## src/rtl/pipe_stage_reg_if.sv

```systemverilog
// Handshake and payload bundle between an upstream stage, this stage register and the downstream stage.
// master drives upstream data/flush and downstream ready; slave is the stage register itself.
interface pipe_stage_reg_if #(
    parameter int DATA_W = 32,
    parameter int CTRL_W = 4
);
    logic              in_valid;
    logic              in_ready;
    logic [DATA_W-1:0] in_data;
    logic [CTRL_W-1:0] in_ctrl;
    logic              flush;
    logic              out_valid;
    logic              out_ready;
    logic [DATA_W-1:0] out_data;
    logic [CTRL_W-1:0] out_ctrl;

    modport master (
        output in_valid, in_data, in_ctrl, flush, out_ready,
        input  in_ready, out_valid, out_data, out_ctrl
    );

    modport slave (
        input  in_valid, in_data, in_ctrl, flush, out_ready,
        output in_ready, out_valid, out_data, out_ctrl
    );
endinterface

```

## src/rtl/pipe_stage_reg.sv

```systemverilog
// Pipeline stage register: payload + control with valid/ready, flush and bubble zeroing; 1-cycle latency.
// Backpressure: SKID=1 holds up to two items behind a registered in_ready, SKID=0 passes out_ready through.
// Optional PIPE_STAGE_PERF_CNT_EN adds saturating stall/bubble/flush counters.
module pipe_stage_reg #(
    parameter int DATA_W = 32,
    parameter int CTRL_W = 4,
    parameter int SKID   = 1
) (
    input  logic                 clk,
    input  logic                 rst,
    pipe_stage_reg_if.slave      bus
`ifdef PIPE_STAGE_PERF_CNT_EN
    ,
    output logic [15:0]          stall_cnt,
    output logic [15:0]          bubble_cnt,
    output logic [7:0]           flush_cnt
`endif
);

    typedef enum logic [1:0] {
        ST_EMPTY = 2'd0,
        ST_ONE   = 2'd1,
        ST_TWO   = 2'd2
    } state_t;

    generate
        if (SKID != 0) begin : g_skid
            state_t            r_state;
            state_t            w_state_nxt;
            logic              r_in_ready;
            logic [DATA_W-1:0] r_main_data;
            logic [CTRL_W-1:0] r_main_ctrl;
            logic [DATA_W-1:0] r_skid_data;
            logic [CTRL_W-1:0] r_skid_ctrl;
            logic              w_accept;
            logic              w_emit;
            logic              w_ld_main_in;
            logic              w_ld_main_skid;
            logic              w_ld_skid;
            logic              w_clr_main;

            assign w_accept = bus.in_valid & r_in_ready & ~bus.flush;
            assign w_emit   = (r_state != ST_EMPTY) & bus.out_ready;

            always_comb begin
                w_state_nxt    = r_state;
                w_ld_main_in   = 1'b0;
                w_ld_main_skid = 1'b0;
                w_ld_skid      = 1'b0;
                w_clr_main     = 1'b0;
                if (bus.flush) begin
                    w_state_nxt = ST_EMPTY;
                    w_clr_main  = 1'b1;
                end else begin
                    case (r_state)
                        ST_EMPTY: begin
                            if (w_accept) begin
                                w_state_nxt  = ST_ONE;
                                w_ld_main_in = 1'b1;
                            end
                        end
                        ST_ONE: begin
                            if (w_accept && w_emit) begin
                                w_ld_main_in = 1'b1;
                            end else if (w_accept) begin
                                w_state_nxt = ST_TWO;
                                w_ld_skid   = 1'b1;
                            end else if (w_emit) begin
                                w_state_nxt = ST_EMPTY;
                                w_clr_main  = 1'b1;
                            end
                        end
                        ST_TWO: begin
                            // in_ready is low here, so only the drain move is possible
                            if (w_emit) begin
                                w_state_nxt    = ST_ONE;
                                w_ld_main_skid = 1'b1;
                            end
                        end
                        default: w_state_nxt = ST_EMPTY;
                    endcase
                end
            end

            always_ff @(posedge clk or negedge rst) begin
                if (!rst) begin
                    r_state    <= ST_EMPTY;
                    r_in_ready <= 1'b1;
                end else begin
                    r_state    <= w_state_nxt;
                    r_in_ready <= (w_state_nxt != ST_TWO);
                end
            end

            always_ff @(posedge clk or negedge rst) begin
                if (!rst) begin
                    r_main_data <= '0;
                    r_main_ctrl <= '0;
                    r_skid_data <= '0;
                    r_skid_ctrl <= '0;
                end else begin
                    if (w_ld_main_in) begin
                        r_main_data <= bus.in_data;
                        r_main_ctrl <= bus.in_ctrl;
                    end else if (w_ld_main_skid) begin
                        r_main_data <= r_skid_data;
                        r_main_ctrl <= r_skid_ctrl;
                    end else if (w_clr_main) begin
                        r_main_ctrl <= '0;
                    end
                    if (w_ld_skid) begin
                        r_skid_data <= bus.in_data;
                        r_skid_ctrl <= bus.in_ctrl;
                    end else if (bus.flush) begin
                        r_skid_data <= '0;
                        r_skid_ctrl <= '0;
                    end
                end
            end

            assign bus.in_ready  = r_in_ready;
            assign bus.out_valid = (r_state != ST_EMPTY);
            assign bus.out_data  = r_main_data;
            assign bus.out_ctrl  = r_main_ctrl;
        end else begin : g_noskid
            logic              r_valid;
            logic [DATA_W-1:0] r_data;
            logic [CTRL_W-1:0] r_ctrl;
            logic              w_in_ready;
            logic              w_accept;
            logic              w_emit;

            assign w_in_ready = ~r_valid | bus.out_ready;
            assign w_accept   = bus.in_valid & w_in_ready & ~bus.flush;
            assign w_emit     = r_valid & bus.out_ready;

            always_ff @(posedge clk or negedge rst) begin
                if (!rst) begin
                    r_valid <= 1'b0;
                    r_data  <= '0;
                    r_ctrl  <= '0;
                end else if (bus.flush) begin
                    r_valid <= 1'b0;
                    r_ctrl  <= '0;
                end else if (w_accept) begin
                    r_valid <= 1'b1;
                    r_data  <= bus.in_data;
                    r_ctrl  <= bus.in_ctrl;
                end else if (w_emit) begin
                    r_valid <= 1'b0;
                    r_ctrl  <= '0;
                end
            end

            assign bus.in_ready  = w_in_ready;
            assign bus.out_valid = r_valid;
            assign bus.out_data  = r_data;
            assign bus.out_ctrl  = r_ctrl;
        end
    endgenerate

`ifdef PIPE_STAGE_PERF_CNT_EN
    // Counters saturate and survive flush; only reset clears them.
    always_ff @(posedge clk or negedge rst) begin
        if (!rst) begin
            stall_cnt  <= '0;
            bubble_cnt <= '0;
            flush_cnt  <= '0;
        end else begin
            if (bus.out_valid && !bus.out_ready && (stall_cnt != 16'hFFFF))
                stall_cnt <= stall_cnt + 16'd1;
            if (!bus.out_valid && (bubble_cnt != 16'hFFFF))
                bubble_cnt <= bubble_cnt + 16'd1;
            if (bus.flush && (flush_cnt != 8'hFF))
                flush_cnt <= flush_cnt + 8'd1;
        end
    end
`endif

endmodule

```

## src/flat_wrapper.sv

```systemverilog
// flat-port wrapper written by rule: the top's interface ports become plain ports
module pipe_stage_reg_flat 
#(
    parameter int DATA_W = 32,
    parameter int CTRL_W = 4,
    parameter int SKID   = 1
)
  (clk, rst, bus_in_valid, bus_in_data, bus_in_ctrl, bus_flush, bus_out_ready, bus_in_ready, bus_out_valid, bus_out_data, bus_out_ctrl);
  pipe_stage_reg_if #(.DATA_W(DATA_W), .CTRL_W(CTRL_W)) bus_i ();
  input  logic clk;
  input  logic rst;
  input wire logic [$bits(bus_i.in_valid)-1:0] bus_in_valid;
  input wire logic [$bits(bus_i.in_data)-1:0] bus_in_data;
  input wire logic [$bits(bus_i.in_ctrl)-1:0] bus_in_ctrl;
  input wire logic [$bits(bus_i.flush)-1:0] bus_flush;
  input wire logic [$bits(bus_i.out_ready)-1:0] bus_out_ready;
  output wire logic [$bits(bus_i.in_ready)-1:0] bus_in_ready;
  output wire logic [$bits(bus_i.out_valid)-1:0] bus_out_valid;
  output wire logic [$bits(bus_i.out_data)-1:0] bus_out_data;
  output wire logic [$bits(bus_i.out_ctrl)-1:0] bus_out_ctrl;
  assign bus_i.in_valid = bus_in_valid;
  assign bus_i.in_data = bus_in_data;
  assign bus_i.in_ctrl = bus_in_ctrl;
  assign bus_i.flush = bus_flush;
  assign bus_i.out_ready = bus_out_ready;
  assign bus_in_ready = bus_i.in_ready;
  assign bus_out_valid = bus_i.out_valid;
  assign bus_out_data = bus_i.out_data;
  assign bus_out_ctrl = bus_i.out_ctrl;
  pipe_stage_reg #(.DATA_W(DATA_W), .CTRL_W(CTRL_W), .SKID(SKID)) u_core (.clk(clk), .rst(rst), .bus(bus_i));
endmodule
```

## config.mk

```make
export PLATFORM = ihp-sg13g2
export DESIGN_NAME = pipe_stage_reg_flat
export DESIGN_NICKNAME = d
export VERILOG_FILES = /design/src/rtl/pipe_stage_reg_if.sv /design/src/rtl/pipe_stage_reg.sv /design/src/flat_wrapper.sv
export SDC_FILE = /design/constraint.sdc
export NUM_CORES = 1
export LEC_CHECK = 0
export BUFFER_PORTS_ARGS = -buffer_cell sg13g2_buf_4
export CAP_MARGIN = 15
export CORE_ASPECT_RATIO = 0.75
export CORE_MARGIN = 20
export CORE_UTILIZATION = 41
export DETAILED_ROUTE_END_ITERATION = 10
export PLACE_DENSITY = 0.76
export SYNTH_ARGS = -nofsm -noshare
export SYNTH_HDL_FRONTEND = slang
export SYNTH_SLANG_ARGS = --single-unit
```

## constraint.sdc

```tcl
create_clock -name clk -period 3.07 [get_ports clk]
set_input_delay 0.307 -clock clk [delete_from_list [all_inputs] [get_ports clk]]
set_output_delay 0.307 -clock clk [all_outputs]
set_load 0.05 [all_outputs]
```

==> results of run 1 <==
==> per-layer routing <==
| metal | GRT usage, % | wire length, µm | up-vias |
|---|---|---|---|
| Metal1 | - | - | 1413 |
| Metal3 | 12.0 | 6200 | 35 |
| Metal4 | 0 | 131 | 0 |
| Metal5 | 0 | 0 | - |
| Metal2 | 13.0 | 5660 | 1212 |
==> logic make-up (layout without fill, tap and decap cells) <==
kind of cell | count (synthesis) | count (layout) | share of synthesized area [%]
compound gates | 111 | 111 | 17.9
simple gates | 85 | 85 | 11.2
flops | 75 | 75 | 61.2
buf+inv | 63 | 182 | 9.19
xor+xnor | 2 | 2 | 0.483
==> cell usage in the layout (no fill, tap or decap) <==
cell / count
a22oi_1: 36
dfrbpq_1: 75
or2_1: 5
buf_1: 42
o21ai_1: 73
buf_8: 1
a21o_1: 1
nor4_2: 2
nand2_1: 73
nand2b_2: 1
a21oi_1: 1
buf_4: 78
nor2b_2: 1
xor2_1: 1
nand3b_1: 1
nor2_1: 1
xnor2_1: 1
buf_16: 16
nor3_1: 1
inv_1: 45
==> final cells by class <==
type / count / area, µm² / area share (%)
clock buffer: 17 / 749 / 9.50
clock inverter: 5 / 27.2 / 0.345
inverter: 40 / 218 / 2.76
multi-input combinational: 198 / 1780 / 22.6
sequential: 75 / 3670 / 46.6
timing repair buffer: 120 / 1440 / 18.2
==> state kept, by name, indices dropped and copies added (netlist names) <==
name / flops
u_core.bus.in_ready: 1
u_core.bus.out_ctrl: 4
u_core.bus.out_data: 32
u_core.g_skid.r_skid_ctrl: 4
u_core.g_skid.r_skid_data: 32
u_core.g_skid.r_state: 2
==> power by group <==
| group | switching (mW) | internal, mW |
|---|---|---|
| logic | 0.234 | 0.141 |
| registers | 0.0337 | 1.44 |
| clock network | 0.323 | 0.783 |
==> path summary, 6_finish.rpt <==
kind,end,slack [ns],cells past startpoint
setup / recovery,u_core.g_skid.r_skid_data[21]$_DFFE_PN0P_,1.67,7
hold / removal,u_core.g_skid.r_state[0]$_DFF_PN0_,0.17,2
setup reg to reg,u_core.g_skid.r_skid_data[21]$_DFFE_PN0P_,1.67,7
hold reg to reg,u_core.bus.out_data[28]$_DFFE_PN0P_,0.30,2
max in group asynchronous,u_core.bus.out_ctrl[1]$_DFFE_PN0P_,1.91,5
min in group asynchronous,u_core.g_skid.r_skid_data[7]$_DFFE_PN0P_,0.23,1
==> through the flow <==
step | area, µm² | util, % | hold slack (ns)
2_1_floorplan | 6010 | - | 0.278
3_3_place_gp | 7110 | 50.0 | 0.289
3_5_place_dp | 7110 | 50.0 | 0.292
4_1_cts | 7890 | 55.5 | 0.161
5_1_grt | 7890 | 55.5 | 0.156
6_report | 7890 | 55.5 | 0.167
==> cells in the mapped netlist <==
library cell	count	share of area [%]
a21o_1	1	0.21
a21oi_1	1	0.15
a22oi_1	36	6.5
buf_1	7	0.85
buf_16	3	2.3
buf_2	11	1.7
buf_8	2	0.79
dfrbpq_1	75	61
inv_1	40	3.6
nand2_1	73	8.8
nand2b_2	1	0.24
nand3b_1	1	0.21
nor2_1	1	0.12
nor2b_2	1	0.21
nor3_1	1	0.15
nor4_2	2	0.73
o21ai_1	73	11
or2_1	5	0.76
xnor2_1	1	0.24
xor2_1	1	0.24
==> critical path, cell delays in order, from the launching register on <==
cell	delay (ns)
dfrbpq_1	0.18
nand2b_2	0.15
nor4_2	0.24
buf_1	0.20
buf_1	0.17
buf_1	0.19
nand2_1	0.09
o21ai_1	0.05
==> impl_metrics.ini, run 1 <==
[grt]
antenna_found_initial = 0
grt-ovfl-total = 0
grt_pass1_wl_um = 18500
grt_pass1_vias = 2839
grt_max_degree = 17
grt_use_total_pct = 6.26

[clock_tree]
clk_latency_ns = 0.29
cts_resized = 0
cts_max_path_buffers = 2
cts_root_buffer = buf_8
cts_tree = done
cts_sinks = 75
cts_buffers = 17
cts_hold_buf = 0
cts_setup_buffers = 0
cts.clk_slew.worst_paths_ns = 0.03
htreeDepth = 4

[cells_and_area]
area_growth_pct = 31.3
fillerInstances = 762
drive_above_1_share_pct = 21.8
layout.nets = 493
diodes = 0
fin_cells = 455

[sta]
skew_ns = 0.00550
worst_slew_pin_slew_ns = 0.241
slew_violations = 0
finalHoldViolations = 0
period_needed_ns = 1.40
setup_tns_ns = 0
slew_headroom_pct = 90.4
setup_viol = 0
rsz0062_at_grt = no
finalCritPeriodShare_pct = 45.5
fmax_ghz = 0.716
fanout_violations = 1
worst_slack_ns = 1.67

[synth]
synth_area_mm2 = 0.00601
seq_area_frac_synth_pct = 61.2
synthCells = 336
ys_warn_count = 1
syn_avg_cell_area_um2 = 17.9
syn-num-nets = 377
synth_cell_types = 20
ys_ff_latch = 75

[setup_path]
critPathArrivalTime_ns = 1.55
cp_max_fo = 8
cp-start-kind = register
critPathLaunch = u_core.bus.in_ready$_DFF_PN1_
path_class = reg2reg
critPathCaptureType = register
r2r-start = u_core.bus.in_ready$_DFF_PN1_
cp.required_ns = 3.23

[power]
vdd_drop_max_mv = 2.92
total_power_mw = 2.96
power_per_cell_area_mw_per_mm2 = 375
leakagePower_nw = 455

[drt]
drtIter0Drc = 80
drtAntennaViolNets = 0
post-route-drc-count = 0
wl_per_cell_um = 26.4
num_vias = 2660
post_drt_via_cell_ratio = 5.85
wl_um = 12000
drt_pass1_iterations = 4

[die]
start_util_pct = 42.3
nWellTaps = 0
die_x_um = 180
row_count = 27
ios = 79
die_h_um = 145
dieArea_mm2 = 0.0260
coreArea_mm2 = 0.0142

[run]
maxCapViolCount = 0

[placement]
hpwl_um = 9460
io_buffers = 78
gp_congestion = 0.508
pre_cts_slack_ns = 1.53
dp_cells = 433

[outcome]
status = complete, but fails checks
violations = fanout limit

[min_path]
hold_path_class = in2reg
hp-start = bus_flush
Power figures use the tool's default switching activity.
==> run 2, diff against run 1 <==
==> constraint.sdc (replaced) <==
create_clock -name clk -period 1.31 [get_ports clk]
set_input_delay 0.131 -clock clk [delete_from_list [all_inputs] [get_ports clk]]
set_output_delay 0.131 -clock clk [all_outputs]
set_load 0.05 [all_outputs]
==> run 2 against run 1 <==
  * The flow still finishes with violations (fanout limit)
  * Critical path type unchanged
  * Largest cell class unchanged
  * Critical path depth down 1
  * Final area rose by 7.1%
  * Sequential cell count stayed put
==> impl_metrics.ini, run 2 (synthesis gave the netlist of run 1 again) <==
[placement]
hpwl_um = 9590
pre_cts_slack_ns = 0.138
placed_cell_area_mm2 = 0.00726
dp_cells = 443
gp_congestion = 0.514
io_buffers = 78

[grt]
grt_max_degree = 17
grt-ovfl-total = 0
grt_use_total_pct = 6.67
grt_pass1_wl_um = 19600
grt_pass1_vias = 2991
antenna_found_initial = 0

[cells_and_area]
diodes = 0
final_cell_mix = 78 x buf_4, 75 x dfrbpq_1, 73 x nand2_1, 73 x o21ai_1, 45 x inv_1
mostFrequentLayoutCell = buf_4
layout.nets = 528
fin_cells = 490
final_area_mm2 = 0.00844
utilization_pct = 59.4
area_growth_pct = 40.6
drive_above_1_share_pct = 22.4

[drt]
wl_um = 12500
num_vias = 2787
drtAntennaViolNets = 0
drt_pass1_iterations = 4
drtIter0Drc = 105
wl_per_cell_um = 25.5
post_drt_via_cell_ratio = 5.69
post-route-drc-count = 0

[setup_path]
critPathLaunch = u_core.g_skid.r_state[1]$_DFF_PN0_
critPathCaptureType = register
crit_path_max_incr_delay_ns = 0.26
cp_max_fo = 8
cpMostUsedCell = buf_1
r2r-start = u_core.g_skid.r_state[1]$_DFF_PN0_
path_class = reg2reg
cpLargestDelayFamily = buffers and inverters
crit_slowest_cell = dfrbpq_1
cp-start-kind = register
cp.required_ns = 1.46
cp_cell_sequence = nand3b_1, nor2_1, buf_1, buf_1, a22oi_1, o21ai_1
critPathArrivalTime_ns = 1.35
worst-path-buf-inv = 2

[clock_tree]
cts_max_path_buffers = 2
cts_buffers = 17
cts_setup_buffers = 0
htreeDepth = 4
clk_latency_ns = 0.30
cts_sinks = 75
cts_root_buffer = buf_8
cts_tree = done
cts.clk_slew.worst_paths_ns = 0.03

[sta]
skew_ns = 0.00850
finalCritPeriodShare_pct = 91.7
whs_ns = 0.00451
rsz0062_at_grt = no
fanout_violations = 1
period_needed_ns = 1.20
slew_violations = 0
finalHoldViolations = 0
setup_tns_ns = 0
fmax_ghz = 0.832
setup_viol = 0
slew_headroom_pct = 91.6
worst_slew_pin_slew_ns = 0.210
worst_slack_ns = 0.109

[run]
maxCapViolCount = 0

[die]
coreArea_mm2 = 0.0142
ios = 79
nWellTaps = 0
start_util_pct = 42.3
die_x_um = 180
die_h_um = 145
dieArea_mm2 = 0.0260
row_count = 27

[min_path]
hold_path_class = in2reg
hp-start = bus_in_data[2]

[power]
power_per_cell_area_mw_per_mm2 = 831
leakagePower_nw = 437
vdd_drop_max_mv = 7.89
power_frac_seq_pct = 49.2
comb_power_share_pct = 13.6
switchingPower_mw = 1.42
clkPwrFrac_pct = 37.2
switching_share_pct = 20.2
p_int_mw = 5.60
total_power_mw = 7.01

[outcome]
violations = fanout limit
status = complete, but fails checks
-- run 2: cell type report --
class                   instances  area [µm²]
clock buffers                  17         749
clock inverters                 5        27.2
fillers                       710        5760
inverters                      40         218
multi-input cells             198        1780
flip-flops and latches         75        3670
repair buffers                155        2000
-- run 2: worst reg2reg max path, stage by stage (launching register included) --
cell and delay [ns]:
dfrbpq_1 0.26, nand3b_1 0.14, nor2_1 0.12, buf_1 0.16, buf_1 0.20, a22oi_1 0.12, o21ai_1 0.06
-- run 2: power groups by stage --
stage / clock network, mW / logic [mW] / registers [mW]
floorplan: 0 / 0.212 / 3.77
global placement: 0 / 0.904 / 3.47
detailed placement: 0 / 0.908 / 3.48
CTS: 2.64 / 0.948 / 3.45
global route: 2.74 / 1.02 / 3.47
finish: 2.61 / 0.951 / 3.45
-- run 2: metal layers --
| metal | wire length (µm) | vias up | global-route usage, % |
|---|---|---|---|
| Metal1 | - | 1488 | - |
| Metal2 | 6410 | 1269 | 15.2 |
| Metal3 | 6040 | 30 | 11.7 |
| Metal4 | 68 | 0 | 0 |
| Metal5 | 0 | - | 0 |
-- run 2: worst paths after layout --
kind	endpoint	slack, ns	cells past startpoint
setup / recovery	u_core.bus.out_data[3]$_DFFE_PN0P_	0.11	6
hold / removal	u_core.g_skid.r_skid_data[2]$_DFFE_PN0P_	0.005	3
setup reg to reg	u_core.bus.out_data[3]$_DFFE_PN0P_	0.11	6
hold reg to reg	u_core.bus.out_data[20]$_DFFE_PN0P_	0.30	2
max in group asynchronous	u_core.g_skid.r_skid_data[21]$_DFFE_PN0P_	0.84	3
min in group asynchronous	u_core.g_skid.r_skid_data[7]$_DFFE_PN0P_	0.17	2
-- run 2: repair_timing --
action	in CTS	in global routing
resized for setup	0	1
endpoints found under the setup margin	0	6
endpoints found under the hold margin	18	7
hold buffers	18	7
